**config.mk**
```make
export PLATFORM = asap7
export DESIGN_NAME = fib_seq_stream
export DESIGN_NICKNAME = d
export VERILOG_FILES = /design/src/rtl/fib_seq_stream.sv
export SDC_FILE = /design/constraint.sdc
export NUM_CORES = 1
export LEC_CHECK = 0
export BUFFER_PORTS_ARGS = -buffer_cell BUFx2_ASAP7_75t_R
export CAP_MARGIN = 20
export CELL_PAD_IN_SITES_DETAIL_PLACEMENT = 1
export CELL_PAD_IN_SITES_GLOBAL_PLACEMENT = 1
export CORE_UTILIZATION = 40
export CORNER = TC
export CTS_CLUSTER_DIAMETER = 10
export CTS_CLUSTER_SIZE = 10
export DETAILED_ROUTE_END_ITERATION = 8
export GPL_TIMING_DRIVEN = 0
export PLACE_DENSITY_LB_ADDON = 0.1
export SLEW_MARGIN = 0
export SYNTH_ARGS = -nofsm -noshare
export SYNTH_HDL_FRONTEND = slang
export SYNTH_SLANG_ARGS = --single-unit
```
**constraint.sdc**
```tcl
# times in ps, capacitances in fF
create_clock -name i_w_clk -period 535 [get_ports i_w_clk]
set_input_delay 107 -clock i_w_clk [delete_from_list [all_inputs] [get_ports i_w_clk]]
set_output_delay 107 -clock i_w_clk [all_outputs]
set_load 0.5 [all_outputs]
```
**src/rtl/fib_seq_stream.sv**
```systemverilog
// Fibonacci accelerator kernel: single-result and streamed F(1)..F(n) modes,
// saturating signed arithmetic with a sticky per-job overflow flag, and the
// usual req/fin/ce kernel handshake.
//
// state | meaning
// ------+--------------------------------------------------------------
// IDLE  | waiting for req; fin pulse retires here
// LOOP  | single mode, advancing one term per counted edge until i==n
// EMIT  | stream mode, presenting b with valid, advancing on valid&ready
// DONE  | n<=0 job; clears the result, then raises fin
module fib_seq_stream #(
  parameter int WIDTH   = 32,
  parameter int N_WIDTH = 32
) (
  input  logic                      i_w_clk,
  input  logic                      i_w_res_n,
  input  logic                      i_w_ce_p,
  input  logic                      i_w_req_p,
  input  logic                      i_w_stream_p,
  input  logic signed [N_WIDTH-1:0] i_w_n,
  input  logic                      i_w_ready_p,
  output logic signed [WIDTH-1:0]   o_r_o,
  output logic                      o_r_valid_p,
  output logic                      o_r_ovf_p,
  output logic                      o_r_busy_p,
  output logic                      o_r_fin_p
);

  typedef enum logic [1:0] {
    S_IDLE,
    S_LOOP,
    S_EMIT,
    S_DONE
  } state_t;

  localparam logic [WIDTH-1:0]          MAX_POS = {1'b0, {(WIDTH-1){1'b1}}};
  localparam logic [WIDTH-1:0]          ONE_W   = WIDTH'(1);
  localparam logic signed [N_WIDTH-1:0] ZERO_N  = '0;
  localparam logic signed [N_WIDTH-1:0] ONE_N   = N_WIDTH'(1);

  state_t                      state_r;
  logic [WIDTH-1:0]            a_r;
  logic [WIDTH-1:0]            b_r;
  logic signed [N_WIDTH-1:0]   i_r;
  logic signed [N_WIDTH-1:0]   n_r;

  logic [WIDTH:0]              sum_w;
  logic                        sat_w;
  logic [WIDTH-1:0]            a_next;
  logic [WIDTH-1:0]            b_next;

  // Next term pair; a and b are never negative, so the sum is taken unsigned
  // one bit wider and compared against the positive signed limit. Once the
  // job has overflowed both terms are pinned at the limit.
  always_comb begin
    sum_w  = {1'b0, a_r} + {1'b0, b_r};
    sat_w  = o_r_ovf_p || (sum_w > {1'b0, MAX_POS});
    a_next = o_r_ovf_p ? MAX_POS : b_r;
    b_next = sat_w ? MAX_POS : sum_w[WIDTH-1:0];
  end

  // Controller: every register, including the outputs, advances only on a
  // counted edge. The empty-job path spends two counted edges in DONE, using
  // the idle index register as its step marker.
  always_ff @(posedge i_w_clk or negedge i_w_res_n) begin
    if (!i_w_res_n) begin
      state_r     <= S_IDLE;
      a_r         <= '0;
      b_r         <= '0;
      i_r         <= '0;
      n_r         <= '0;
      o_r_o       <= '0;
      o_r_valid_p <= 1'b0;
      o_r_ovf_p   <= 1'b0;
      o_r_busy_p  <= 1'b0;
      o_r_fin_p   <= 1'b0;
    end else if (i_w_ce_p) begin
      o_r_fin_p <= 1'b0;
      case (state_r)
        S_IDLE: begin
          o_r_valid_p <= 1'b0;
          if (i_w_req_p) begin
            n_r        <= i_w_n;
            o_r_ovf_p  <= 1'b0;
            a_r        <= '0;
            b_r        <= ONE_W;
            i_r        <= ONE_N;
            o_r_busy_p <= 1'b1;
            if (i_w_n <= ZERO_N) begin
              state_r <= S_DONE;
            end else if (i_w_stream_p) begin
              state_r     <= S_EMIT;
              o_r_valid_p <= 1'b1;
              o_r_o       <= ONE_W;
            end else begin
              state_r <= S_LOOP;
            end
          end
        end

        S_LOOP: begin
          if (i_r < n_r) begin
            a_r       <= a_next;
            b_r       <= b_next;
            i_r       <= i_r + ONE_N;
            o_r_ovf_p <= sat_w;
          end else begin
            o_r_o      <= b_r;
            o_r_fin_p  <= 1'b1;
            o_r_busy_p <= 1'b0;
            state_r    <= S_IDLE;
          end
        end

        S_EMIT: begin
          if (i_w_ready_p) begin
            if (i_r == n_r) begin
              o_r_valid_p <= 1'b0;
              o_r_fin_p   <= 1'b1;
              o_r_busy_p  <= 1'b0;
              state_r     <= S_IDLE;
            end else begin
              a_r       <= a_next;
              b_r       <= b_next;
              i_r       <= i_r + ONE_N;
              o_r_ovf_p <= sat_w;
              o_r_o     <= b_next;
            end
          end
        end

        S_DONE: begin
          if (i_r != ZERO_N) begin
            i_r   <= ZERO_N;
            o_r_o <= '0;
          end else begin
            o_r_fin_p  <= 1'b1;
            o_r_busy_p <= 1'b0;
            state_r    <= S_IDLE;
          end
        end

        default: begin
          state_r     <= S_IDLE;
          o_r_valid_p <= 1'b0;
          o_r_busy_p  <= 1'b0;
        end
      endcase
    end
  end

endmodule

```
# Yosys cells after proc, flatten, opt, wreduce, memory -nomap -nowiden
# Index checks and enable logic that the tools add are counted.
word_totals:
  register_bits: 166
  out_inout_bits: 36
  wordCells: 90
op_classes:
  add_sub_neg: 2
  n_lt_le_gt_ge: 3
  n_eq_ne: 14
  n_mux: 50
  n_reduce_logical: 11
ops:
  columns: ["cell", "n"]
  rows:
  - ["2-to-1 mux 32 bit", 18]
  - ["one-hot mux 32 bit (4 select lines)", 2]
  - ["one-hot mux 32 bit (3 select lines)", 2]
  - ["adder 32 x 32 -> 33 bit", 1]
  - ["> comparator 33 x 31 -> 1 bit (second input constant)", 1]
  - ["adder 32 x 2 -> 32 bit (second input constant)", 1]
  - ["equality test 32 bit", 1]
  - ["less-or-equal comparator 32 x 1 -> 1 bit (second input constant)", 1]
  - ["less-than comparator 32 bit", 1]
  - ["nonzero test 32 bit", 1]
  - ["inequality test 2 bit (second input constant)", 10]
  - ["AND reduction 6 bit", 3]
  - ["2-to-1 mux 1 bit", 16]
  - ["2-to-1 mux 2 bit", 7]
  - ["one-hot mux 2 bit (4 select lines)", 1]
  - ["AND reduction 8 bit", 1]
  - ["one-hot mux 1 bit (3 select lines)", 2]
  - ["equality test 2 bit (second input constant)", 2]
  - ["one-hot mux 1 bit (4 select lines)", 1]
  - ["AND reduction 4 bit", 1]
  - ["AND reduction 3 bit", 1]
  - ["nonzero test 3 bit", 1]
  - ["equality test 2 x 1 -> 1 bit (second input constant)", 1]
  - ["zero test 2 bit", 1]
  - ["3 further kinds", 3]

# Longest topological paths before layout
# Gate-level depths: netlist of run 1.
logic_depth:
  word_depth: 7
  depth_mapped: 12
  ltp_nobuf: 11

# Worst setup path before layout of run 1
# Ideal clock, no wire load.
synth_timing:
  path_type: "flip-flop to flip-flop"
  start: "reg i_r[1]"
  end: "reg i_r[31]"
  arrival_time_ps: 482.2
  required_ps: 516.1
  setup_slack_ps: 33.8
  path_stages_with_launch: 11
  n_path_buf: 1
  period_less_slack_ps: 501.2
  path_cell_list: "DFFASRHQNx1 > BUFx2 > OR5x1 > OR5x1 > OR5x1 > OR3x1 > OR4x1 > OR3x1 > OR3x1 > OAI21x1 > OA21x2"
synth_via:
  elab_chain_cells: 4
synth_rtl:
  columns: ["element", "line_no", "text"]
  rows:
  - ["start: declaration", "44", "logic signed [N_WIDTH-1:0] i_r;"]
  - ["start signal: assignment", "105", "i_r <= i_r + ONE_N;"]
  - ["start signal: assignment", "125", "i_r <= i_r + ONE_N;"]
  - ["adder 32 x 2 -> 32 bit", "105, 125", null]
  - ["2-to-1 mux 32 bit", "117", "if (i_r == n_r) begin"]
  - ["2-to-1 mux 32 bit", "116", "if (i_w_ready_p) begin"]
  - ["one-hot mux 32 bit (4 select lines)", "79", "case (state_r)"]
# Parallel ways exist; a longest one is shown, timed or not. The select of a mux whose other input is x is not followed.
# A chain may end at the register's enable or synchronous reset.

# Worst setup path in the final report of run 1
# Same ends and word-level chain as after synthesis.

==> tab_implementation.tex, run 1 <==
\begin{tabular}{lr}
\hline
Metric & Value \\
\hline
\multicolumn{2}{l}{\textbf{Clocking}} \\
Post-CTS clock slew at the launch and capture registers of the worst setup and hold paths & 18 ps \\
CTS buffer count & 17 \\
Clock latency on the worst-skew pair & 94 ps \\
Num Clock Sinks & 164 \\
CTS H-Tree Depth & 4 \\
CTS tree & done \\
Clock Path Buffers & 2 \\
Clock Tree Root & BUFx4\_ASAP7\_75t\_R \\
\multicolumn{2}{l}{\textbf{Floorplan}} \\
Total die area & 508.2 um2 \\
Die width & 22.54 um \\
Core Box Area & 414.4 um2 \\
Die height & 22.54 um \\
Number of rows created at floorplan & 75 \\
Starting density of the core & 40.74\% \\
Number of I/O pins & 74 \\
\multicolumn{2}{l}{\textbf{Synthesis}} \\
Library cell occupying the most area in the post-synthesis netlist & DFFASRHQNx1\_ASAP7\_75t\_R \\
Number of distinct library cells after synthesis & 39 \\
Sequential cell area fraction in the yosys report & 36.82\% \\
Main flop type after synthesis & DFFASRHQNx1\_ASAP7\_75t\_R \\
Fraction of registers with async set/reset & 100.0\% \\
Avg Inst Size Synth & 0.1385 um2 \\
Leading cell types by count after synthesis & DFFASRHQNx1\_ASAP7\_75t\_R (164), AO21x1\_ASAP7\_75t\_R (127), INVx1\_ASAP7\_75t\_R (120), BUFx2\_ASAP7\_75t\_R (84), OAI21x1\_ASAP7\_75t\_R (84) \\
Number of synthesized register bits & 164 \\
Area share of the largest cell type after synthesis & 36.82\% \\
Synthesized instance count & 1219 \\
Leading post-synthesis cells by cell area & DFFASRHQNx1\_ASAP7\_75t\_R (37\%), AO21x1\_ASAP7\_75t\_R (6.6\%), OAI21x1\_ASAP7\_75t\_R (5.8\%) \\
Yosys warnings & 1 \\
Most instantiated library cell after synthesis & DFFASRHQNx1\_ASAP7\_75t\_R \\
Combined area of all synthesized cells & 168.8 um2 \\
\multicolumn{2}{l}{\textbf{Critical path}} \\
Capture instance of the worst register-to-register path & i\_r[31] \\
Logic depth of the worst path, buffers included & 10 \\
R2r startpoint & i\_r[1] \\
Worst reg2reg path depth & 10 \\
Dominant delay contributor by cell family on the critical path & simple AND/OR/NAND/NOR gates \\
Worst stage delay on the critical path & 73 ps \\
Launch point of the critical path & i\_r[1] \\
Combined buffer and inverter count along the critical path & 1 \\
CP Capture Type & flip-flop \\
CP max FO & 9 \\
End of the critical path & i\_r[31] \\
Setup slack of the worst register-to-register path & 15 ps \\
Critical path, cell by cell & BUFx2, OR5x1, OR5x1, OR5x2, OR3x1, OR4x1, OR3x1, OR3x1, OAI21x1, OA21x2 \\
Required time at the endpoint of the critical path & 612 ps \\
CP Launch Type & flip-flop \\
Class of the most critical setup path & flip-flop to flip-flop \\
Arrival time at the worst endpoint & 598 ps \\
Max stage delay cell, worst path & OR5x2\_ASAP7\_75t\_R \\
Dominant cell type by count on the critical path & OR3x1\_ASAP7\_75t\_R \\
\multicolumn{2}{l}{\textbf{Power and ir drop}} \\
Leakage & 149.8 nW \\
Maximum ir drop on the vdd rail & 2.574 mV \\
Total power divided by cell area & 11430 nW/um2 \\
Design Power & 2.195 mW \\
\multicolumn{2}{l}{\textbf{Drt}} \\
Wire length on M2 & 1637 um \\
Initial DRT Pass Iterations & 4 \\
Total number of vias & 12240 \\
Post-DRT Antenna Nets & 0 \\
M3 Wirelength & 2205 um \\
Post-Route WL & 4120 um \\
Uppermost layer routed & M5 \\
Routed length on M4 & 204 um \\
Routed wire per std cell & 2.511 um \\
Detail-routed via count per cell & 7.461 \\
DR iter-0 viols & 294 \\
DRC violations left & 0 \\
\multicolumn{2}{l}{\textbf{Layout}} \\
Number of fill cells in the layout & 2695 \\
Synth-to-layout area growth & 13.75\% \\
Fin nets & 1517 \\
Share of the core filled with cells & 46.34\% \\
Post-route insts no fill & 1641 \\
Fraction of layout cells with a size suffix above 1 & 33.00\% \\
Diodes inserted & 0 \\
\multicolumn{2}{l}{\textbf{Timing}} \\
Slew Viols, Final & 0 \\
Share of the clock period used by the worst path & 97.28\% \\
Time the worst path needs with I/O delays and setup & 520.4 ps \\
Sum of negative setup slack & 0 ps \\
Final setup violation count & 0 \\
Post-route clock skew & 6.596 ps \\
Unrepaired setup endpoints after global routing & false \\
Worst-Margin Slew & 136.5 ps \\
Headroom to the max-slew limit & 57.34\% \\
Peak clock frequency supported by timing & 1921 MHz \\
Total count of hold-check failures in the final report & 0 \\
\multicolumn{2}{l}{\textbf{Placement}} \\
RePlAce Congestion & 0.5632 \\
HPWL after detailed placement & 3187 um \\
Total of buffers placed on input and output ports & 72 \\
Placed Cells & 1606 \\
\multicolumn{2}{l}{\textbf{GRT}} \\
Combined global-route utilization of all metal layers & 10.05\% \\
Total overflow reported by the global router & 0 \\
Number of global-route vias before repair & 11590 \\
Largest net degree at the start of global routing & 64 \\
First-pass GRT wire length & 6327 um \\
\multicolumn{2}{l}{\textbf{Worst hold path}} \\
Hold crit path type & input pin to asynchronous set/reset pin \\
\multicolumn{2}{l}{\textbf{Run}} \\
Max-capacitance violation count & 0 \\
\multicolumn{2}{l}{\textbf{Status}} \\
Status & complete, no violations \\
\hline
\end{tabular}
-- final cells by class --
type	instances	area [um2]	share of cell area, %
plain buffers	87	6.386	3.325
clock buffers	21	4.155	2.164
clock inverters	11	1.108	0.5770
inverters	120	5.249	2.733
multi-input cells	846	94.96	49.45
flip-flops and latches	164	62.17	32.37
well taps	150	4.374	2.278
tie cells	165	7.217	3.758
repair buffers	77	6.430	3.348
-- metrics by stage --
step                area (um2)  setup slack [ps]  hold slack (ps)
finish                   192.0             14.55            17.13
global route             192.0             3.395            7.743
CTS                      191.9            0.7760            16.27
detailed placement       186.5            -13.28            58.09
global placement         185.6            -9.313            57.60
floorplan                176.0             33.82            55.19
-- how the worst min path moves through the flow --
stage	to	start
floorplan	o_r_o[23]	o_r_o[23]
global placement	o_r_valid_p	o_r_valid_p
detailed placement	o_r_valid_p	o_r_valid_p
CTS	n_r[9]	i_w_res_n
global route	n_r[9]	i_w_res_n
finish	n_r[9]	i_w_res_n
-- state kept, by name, summed over array words and instances, names as in the netlist --
register / count
o_r_fin_p: 1
state_r: 2
n_r: 32
a_r: 32
i_r: 32
o_r_ovf_p: 1
o_r_valid_p: 1
o_r_o: 31
o_r_busy_p: 1
b_r: 31
-- power by group --
group          leakage (nW)  switching (mW)  internal (mW)  total, mW
sequential             24.9           0.150          0.514      0.664
clock                  7.57           0.157          0.173      0.330
combinational           117           0.634          0.567       1.20
total                   150           0.941           1.25       2.19
-- routing by layer --
metal | vias to the layer above | track usage (%)
M1 | 4618 | -
M2 | 7172 | 21.74
M3 | 393 | 22.00
M4 | 61 | 2.940
M5 | 0 | 1.990
M6 | 0 | 0
M7 | - | 0
-- what timing repair did --
item | CTS | global route
gates resized for setup | 1 | 0
setup buffers | 1 | 2
endpoints found under the hold margin | 0 | 0
cloned | 0 | 0
endpoints found under the setup margin | 1 | 1
hold buffers | 0 | 0
pin swaps | 1 | 2
-- placed cells by master (no fill, tap or decap), types with 50 or more instances in the layout --
cell	count
BUFx2_ASAP7_75t_R	155
AO21x1_ASAP7_75t_R	127
NOR2x1_ASAP7_75t_R	50
DFFASRHQNx1_ASAP7_75t_R	164
OAI21x1_ASAP7_75t_R	84
NAND2x1_ASAP7_75t_R	66
INVx1_ASAP7_75t_R	120
XNOR2x2_ASAP7_75t_R	50
OA21x2_ASAP7_75t_R	62
TIEHIx1_ASAP7_75t_R	164
-- logic make-up after synthesis --
group / count (synthesis) / synth area share, %
xor gates and xnor gates: 88 / 8.359
adders and majority gates: 28 / 2.219
buffers and inverters: 207 / 6.891
and+or+nand+nor: 303 / 16.35
AOI/OAI and AO/OA: 427 / 29.31
DFF: 164 / 36.82
other: 2 / 0.05181
Note: power is estimated with default switching activity, not from simulation.
==> inputs of run 2 (changes only) <==
--- a/config.mk
+++ b/config.mk
@@ -9,6 +9,7 @@
 export CAP_MARGIN = 20
 export CELL_PAD_IN_SITES_DETAIL_PLACEMENT = 1
 export CELL_PAD_IN_SITES_GLOBAL_PLACEMENT = 1
+export CORE_ASPECT_RATIO = 0.8
 export CORE_UTILIZATION = 40
 export CORNER = TC
 export CTS_CLUSTER_DIAMETER = 10
==> run 2 against run 1 <==
  * Global-route usage grew 0.23 points
  * Utilization grew 0.38 points
  * Critical path depth is the same
==> tab_implementation.tex, run 2 (synthesis results as in run 1) <==
\begin{tabular}{lr}
\hline
Metric & Value \\
\hline
\multicolumn{2}{l}{\textbf{Status}} \\
Status & complete, no violations \\
\multicolumn{2}{l}{\textbf{Timing}} \\
Worst hold margin & 26.77 ps \\
Headroom to the max-slew limit & 48.07\% \\
Total count of hold-check failures in the final report & 0 \\
Share of the clock period used by the worst path & 97.55\% \\
Peak clock frequency supported by timing & 1916 MHz \\
Time the worst path needs with I/O delays and setup & 521.9 ps \\
Worst-Margin Slew & 166.2 ps \\
Slew Viols, Final & 0 \\
Min setup slack post-route & 13.10 ps \\
Final setup violation count & 0 \\
Post-route clock skew & 8.363 ps \\
\multicolumn{2}{l}{\textbf{Critical path}} \\
Worst stage delay on the critical path & 72 ps \\
Capture instance of the worst register-to-register path & i\_r[31] \\
Worst reg2reg path depth & 10 \\
Dominant delay contributor by cell family on the critical path & simple AND/OR/NAND/NOR gates \\
Class of the most critical setup path & flip-flop to flip-flop \\
Arrival time at the worst endpoint & 581 ps \\
R2r startpoint & i\_r[1] \\
Max stage delay cell, worst path & OR5x2\_ASAP7\_75t\_R \\
Required time at the endpoint of the critical path & 594 ps \\
CP Launch Type & flip-flop \\
CP max FO & 9 \\
Setup slack of the worst register-to-register path & 13 ps \\
Combined buffer and inverter count along the critical path & 1 \\
Critical path, cell by cell & BUFx2, OR5x1, OR5x1, OR5x2, OR3x1, OR4x1, OR3x2, OR3x1, OAI21x1, OA21x2 \\
CP Capture Type & flip-flop \\
\multicolumn{2}{l}{\textbf{Drt}} \\
Routed wire per std cell & 2.637 um \\
Total number of vias & 12800 \\
Post-Route WL & 4285 um \\
Detail-routed via count per cell & 7.878 \\
Post-DRT Antenna Nets & 0 \\
DR iter-0 viols & 331 \\
Initial DRT Pass Iterations & 4 \\
DRC violations left & 0 \\
\multicolumn{2}{l}{\textbf{GRT}} \\
Total overflow reported by the global router & 0 \\
Combined global-route utilization of all metal layers & 10.28\% \\
Number of global-route vias before repair & 11540 \\
First-pass GRT wire length & 6472 um \\
Largest net degree at the start of global routing & 58 \\
\multicolumn{2}{l}{\textbf{Floorplan}} \\
Core Box Area & 414.2 um2 \\
Die height & 20.38 um \\
Number of I/O pins & 74 \\
Die width & 24.97 um \\
Total die area & 508.7 um2 \\
Starting density of the core & 40.76\% \\
Number of rows created at floorplan & 67 \\
\multicolumn{2}{l}{\textbf{Power and ir drop}} \\
Design Power & 2.301 mW \\
Total power divided by cell area & 11890 nW/um2 \\
Maximum ir drop on the vdd rail & 3.032 mV \\
Leakage & 153.3 nW \\
\multicolumn{2}{l}{\textbf{Clocking}} \\
CTS tree & done \\
Clock Path Buffers & 2 \\
CTS Hold Buffers Added & 0 \\
Num Clock Sinks & 164 \\
CTS H-Tree Depth & 4 \\
Post-CTS clock slew at the launch and capture registers of the worst setup and hold paths & 13 ps \\
CTS buffer count & 17 \\
Clock Tree Root & BUFx8\_ASAP7\_75t\_R \\
Clock latency on the worst-skew pair & 83 ps \\
\multicolumn{2}{l}{\textbf{Placement}} \\
Total of buffers placed on input and output ports & 72 \\
Placed Cells & 1590 \\
Post-Place Worst Slack & -11.68 ps \\
RePlAce Congestion & 0.5763 \\
HPWL after detailed placement & 3263 um \\
\multicolumn{2}{l}{\textbf{Run}} \\
Max-capacitance violation count & 0 \\
\multicolumn{2}{l}{\textbf{Layout}} \\
Most frequent cells in the layout & DFFASRHQNx1\_ASAP7\_75t\_R (164), TIEHIx1\_ASAP7\_75t\_R (164), BUFx2\_ASAP7\_75t\_R (157) \\
Synth-to-layout area growth & 14.61\% \\
Largest registers ranked by flip-flop count & a\_r: 32 flops, i\_r: 32 flops, n\_r: 32 flops \\
Fin nets & 1518 \\
Fraction of layout cells with a size suffix above 1 & 33.07\% \\
Diodes inserted & 0 \\
Post-route insts no fill & 1625 \\
\multicolumn{2}{l}{\textbf{Worst hold path}} \\
Hold crit path type & input pin to asynchronous set/reset pin \\
\hline
\end{tabular}
## run 2: cell types whose count changed in the layout (fill, tap and decap cells not counted), sizes merged
cell  delta
BUF      +5
INV      -5
## run 2: how the worst max path moves through the flow
stage,start,slack [ps],endpoint,cells after the start
3_3_place_gp,i_r[0],-10,i_r[31],10
3_5_place_dp,i_r[0],-12,i_r[31],10
4_1_cts,i_r[1],3,i_r[31],10
6_report,i_r[1],13,i_r[31],10
2_1_floorplan,i_r[1],34,i_r[31],10
5_1_grt,i_r[1],-0.7,i_r[31],10
## run 2: through the flow
| stage | setup TNS (ps) | area, um2 | utilization, % |
|---|---|---|---|
| 2_1_floorplan | 0 | 176.0 | - |
| 3_3_place_gp | -9.836 | 185.1 | 44.70 |
| 3_5_place_dp | -11.68 | 186.0 | 44.92 |
| 4_1_cts | 0 | 193.2 | 46.65 |
| 5_1_grt | -0.6561 | 193.5 | 46.72 |
| 6_report | 0 | 193.5 | 46.72 |
## run 2: cell type report
type / count / area [um2]
flip-flops and latches: 164 / 62.17
clock buffers: 25 / 6.619
clock inverters: 6 / 0.4666
inverters: 120 / 5.249
well taps: 134 / 3.907
tie cells: 165 / 7.217
plain buffers: 87 / 6.386
fillers: 2701 / 220.7
repair buffers: 78 / 6.517
multi-input cells: 846 / 94.97
## run 2: metal layers
metal  wire [um]  vias to the layer above  share of wire [%]  global-route usage, %
M3          1838                      596                 43                  17.92
M6             0                        0                  0                      0
M5            79                        2                1.8                  1.773
M1             -                     4619                  -                      -
M4           327                       90                7.6                  2.343
M2          2040                     7495                 48                  28.62
M7             0                        -                  0                      0
## run 2: repair_timing
item                                    CTS  global route
pin swaps                                 3             3
gates resized for setup                   1             1
endpoints found under the hold margin     0             0
setup buffers                             1             3
endpoints found under the setup margin    1             1
## run 2: where the power goes
group | switching, mW | total [mW] | internal [mW]
combinational | 0.644 | 1.21 | 0.567
sequential | 0.152 | 0.668 | 0.516
clock | 0.160 | 0.423 | 0.263
==> inputs of run 3 (changes only) <==
==> constraint.sdc (replaced) <==
# times in ps, capacitances in fF
create_clock -name i_w_clk -period 481 [get_ports i_w_clk]
set_input_delay 96.2 -clock i_w_clk [delete_from_list [all_inputs] [get_ports i_w_clk]]
set_output_delay 96.2 -clock i_w_clk [all_outputs]
set_load 0.5 [all_outputs]
==> run 3 against run 2 <==
  * Design area grew 1.0%
  * Clock skew shrank 0.74 ps
  * Routed wire length grew 1.5%
  * Global-route usage grew 0.21 points
  * Sequential cell count is the same
  * Critical path depth grew 1
  * Via count grew 1.1%
  * Clock power grew 8.5%
  * Non-clock buffer count grew 14
==> tab_implementation.tex, run 3 (synthesis results as in run 1) <==
\begin{tabular}{lr}
\hline
Metric & Value \\
\hline
\multicolumn{2}{l}{\textbf{Status}} \\
Status & complete, no violations \\
\multicolumn{2}{l}{\textbf{Clocking}} \\
CTS tree & done \\
Num Clock Sinks & 164 \\
CTS Hold Buffers Added & 0 \\
Clock latency on the worst-skew pair & 82 ps \\
Clock Tree Root & BUFx8\_ASAP7\_75t\_R \\
Post-CTS clock slew at the launch and capture registers of the worst setup and hold paths & 14 ps \\
CTS buffer count & 17 \\
Clock Path Buffers & 2 \\
CTS H-Tree Depth & 4 \\
\multicolumn{2}{l}{\textbf{Timing}} \\
Total count of hold-check failures in the final report & 0 \\
Headroom to the max-slew limit & 57.25\% \\
Worst-Margin Slew & 136.8 ps \\
Min setup slack post-route & 11.08 ps \\
Time the worst path needs with I/O delays and setup & 469.9 ps \\
Peak clock frequency supported by timing & 2128 MHz \\
Post-route clock skew & 7.622 ps \\
Share of the clock period used by the worst path & 97.70\% \\
Unrepaired setup endpoints after global routing & false \\
Slew Viols, Final & 0 \\
Worst hold margin & 20.07 ps \\
Final setup violation count & 0 \\
\multicolumn{2}{l}{\textbf{Layout}} \\
Synth-to-layout area growth & 15.78\% \\
Fin nets & 1532 \\
Post-route insts no fill & 1640 \\
Fraction of layout cells with a size suffix above 1 & 33.93\% \\
Sequential cell area & 62.17 um2 \\
Largest registers ranked by flip-flop count & a\_r: 32 flops, i\_r: 32 flops, n\_r: 32 flops \\
Diodes inserted & 0 \\
Share of the core filled with cells & 47.19\% \\
Footprint of the multi-input gates & 95.21 um2 \\
Most frequent cells in the layout & DFFASRHQNx1\_ASAP7\_75t\_R (164), TIEHIx1\_ASAP7\_75t\_R (164), BUFx2\_ASAP7\_75t\_R (145) \\
Number of fill cells in the layout & 2664 \\
\multicolumn{2}{l}{\textbf{Drt}} \\
M3 Wirelength & 1857 um \\
Post-DRT Antenna Nets & 0 \\
Routed wire per std cell & 2.652 um \\
Total number of vias & 12950 \\
Detail-routed via count per cell & 7.895 \\
DR iter-0 viols & 327 \\
DRC violations left & 0 \\
Routed length on M4 & 366 um \\
Initial DRT Pass Iterations & 4 \\
Wire length on M2 & 2051 um \\
Post-Route WL & 4349 um \\
\multicolumn{2}{l}{\textbf{Placement}} \\
Placed Cells & 1590 \\
RePlAce Congestion & 0.5761 \\
HPWL after detailed placement & 3345 um \\
Post-Place Worst Slack & -44.09 ps \\
Total of buffers placed on input and output ports & 72 \\
\multicolumn{2}{l}{\textbf{Floorplan}} \\
Core Box Area & 414.2 um2 \\
Total die area & 508.7 um2 \\
Die height & 20.38 um \\
Die width & 24.97 um \\
Starting density of the core & 40.76\% \\
Number of rows created at floorplan & 67 \\
Number of I/O pins & 74 \\
\multicolumn{2}{l}{\textbf{GRT}} \\
Largest net degree at the start of global routing & 65 \\
M2 GRT Util & 29.09\% \\
Combined global-route utilization of all metal layers & 10.49\% \\
Global routing M4 resource utilization & 2.994\% \\
First-pass GRT wire length & 6620 um \\
M3 track demand over resource in global routing & 17.92\% \\
Total overflow reported by the global router & 0 \\
GR peak layer & M2 \\
Number of global-route vias before repair & 11610 \\
\multicolumn{2}{l}{\textbf{Critical path}} \\
Setup slack of the worst register-to-register path & 11 ps \\
Arrival time at the worst endpoint & 531 ps \\
Capture instance of the worst register-to-register path & i\_r[22] \\
Class of the most critical setup path & flip-flop to flip-flop \\
CP Launch Type & flip-flop \\
CP Capture Type & flip-flop \\
CP max FO & 7 \\
Worst reg2reg path depth & 11 \\
Required time at the endpoint of the critical path & 542 ps \\
R2r startpoint & i\_r[3] \\
\multicolumn{2}{l}{\textbf{Worst hold path}} \\
Hold crit path type & input pin to asynchronous set/reset pin \\
\multicolumn{2}{l}{\textbf{Power and ir drop}} \\
Leakage & 157.0 nW \\
Sw frac & 42.13\% \\
Maximum ir drop on the vdd rail & 3.495 mV \\
Portion of total power attributed to sequential cells & 28.8\% \\
Clock share of power & 17.8\% \\
Net Switching & 1.086 mW \\
Total power divided by cell area & 13190 nW/um2 \\
Cell-internal power & 1.491 mW \\
Combinational cell fraction of total power & 53.4\% \\
\multicolumn{2}{l}{\textbf{Run}} \\
Max-capacitance violation count & 0 \\
\hline
\end{tabular}
==> run 3: cell count changes in the layout (fill, tap and decap cells not counted), sizes merged <==
cell     previous run  this run
BUF               190       198
INV               126       132
CKINVDC             0         1
==> run 3: area by class of cell <==
cell class	count	share of cell area, %
tie	165	3.692
timing repair buffer	92	3.990
sequential	164	31.80
clock buffer	19	2.909
clock inverter	13	0.7235
tap	134	1.999
inverter	120	2.685
buffer	87	3.491
multi-input combinational	846	48.71
==> run 3: power by group through the flow <==
stage	clock network, mW	logic [mW]	registers (mW)
finish	0.459	1.38	0.742
global route	0.478	1.45	0.758
CTS	0.465	1.35	0.744
detailed placement	0	1.34	0.751
global placement	0	1.33	0.751
floorplan	0	1.12	0.722
==> run 3: per-stage QoR <==
| step | TNS, ps | total power [mW] | area (um2) |
|---|---|---|---|
| after floorplan | -8.146 | 1.841 | 176.0 |
| after global placement | -381.9 | 2.078 | 185.1 |
| after detailed placement | -483.1 | 2.092 | 186.1 |
| after CTS | 0 | 2.560 | 194.0 |
| after global routing | 0 | 2.683 | 195.5 |
| final | 0 | 2.578 | 195.5 |
==> run 3: routing by layer <==
| metal | vias to the layer above | share of wire, % |
|---|---|---|
| M1 | 4648 | - |
| M2 | 7636 | 47 |
| M3 | 582 | 43 |
| M4 | 81 | 8.4 |
| M5 | 0 | 1.7 |
| M6 | 0 | 0 |
| M7 | - | 0 |
==> run 3: timing repair <==
item                       4_1_cts  5_1_grt
pin swaps                        5        5
gates resized for setup         11       13
setup endpoints to repair       49       79
setup buffers                    7       11
==> run 3: critical path, stage by stage (launching register included) <==
cell	delay [ps]
DFFASRHQNx1_ASAP7_75t_R	55
BUFx3_ASAP7_75t_R	29
OR5x1_ASAP7_75t_R	53
OR5x1_ASAP7_75t_R	55
OR5x1_ASAP7_75t_R	49
BUFx3_ASAP7_75t_R	26
OR2x2_ASAP7_75t_R	30
OR3x1_ASAP7_75t_R	38
OR3x1_ASAP7_75t_R	38
OR3x1_ASAP7_75t_R	36
OAI21x1_ASAP7_75t_R	14
OA21x2_ASAP7_75t_R	24
==> run 3: worst max-delay path by stage <==
stage	from	to	slack, ps	cells after the start
2_1_floorplan	i_r[4]	i_r[31]	-8	10
3_3_place_gp	i_r[0]	i_r[31]	-40	10
3_5_place_dp	i_r[0]	i_r[31]	-44	10
4_1_cts	a_r[0]	o_r_o[11]	0.4	12
5_1_grt	i_r[13]	o_r_o[21]	0.6	11
6_report	i_r[3]	i_r[22]	11	11
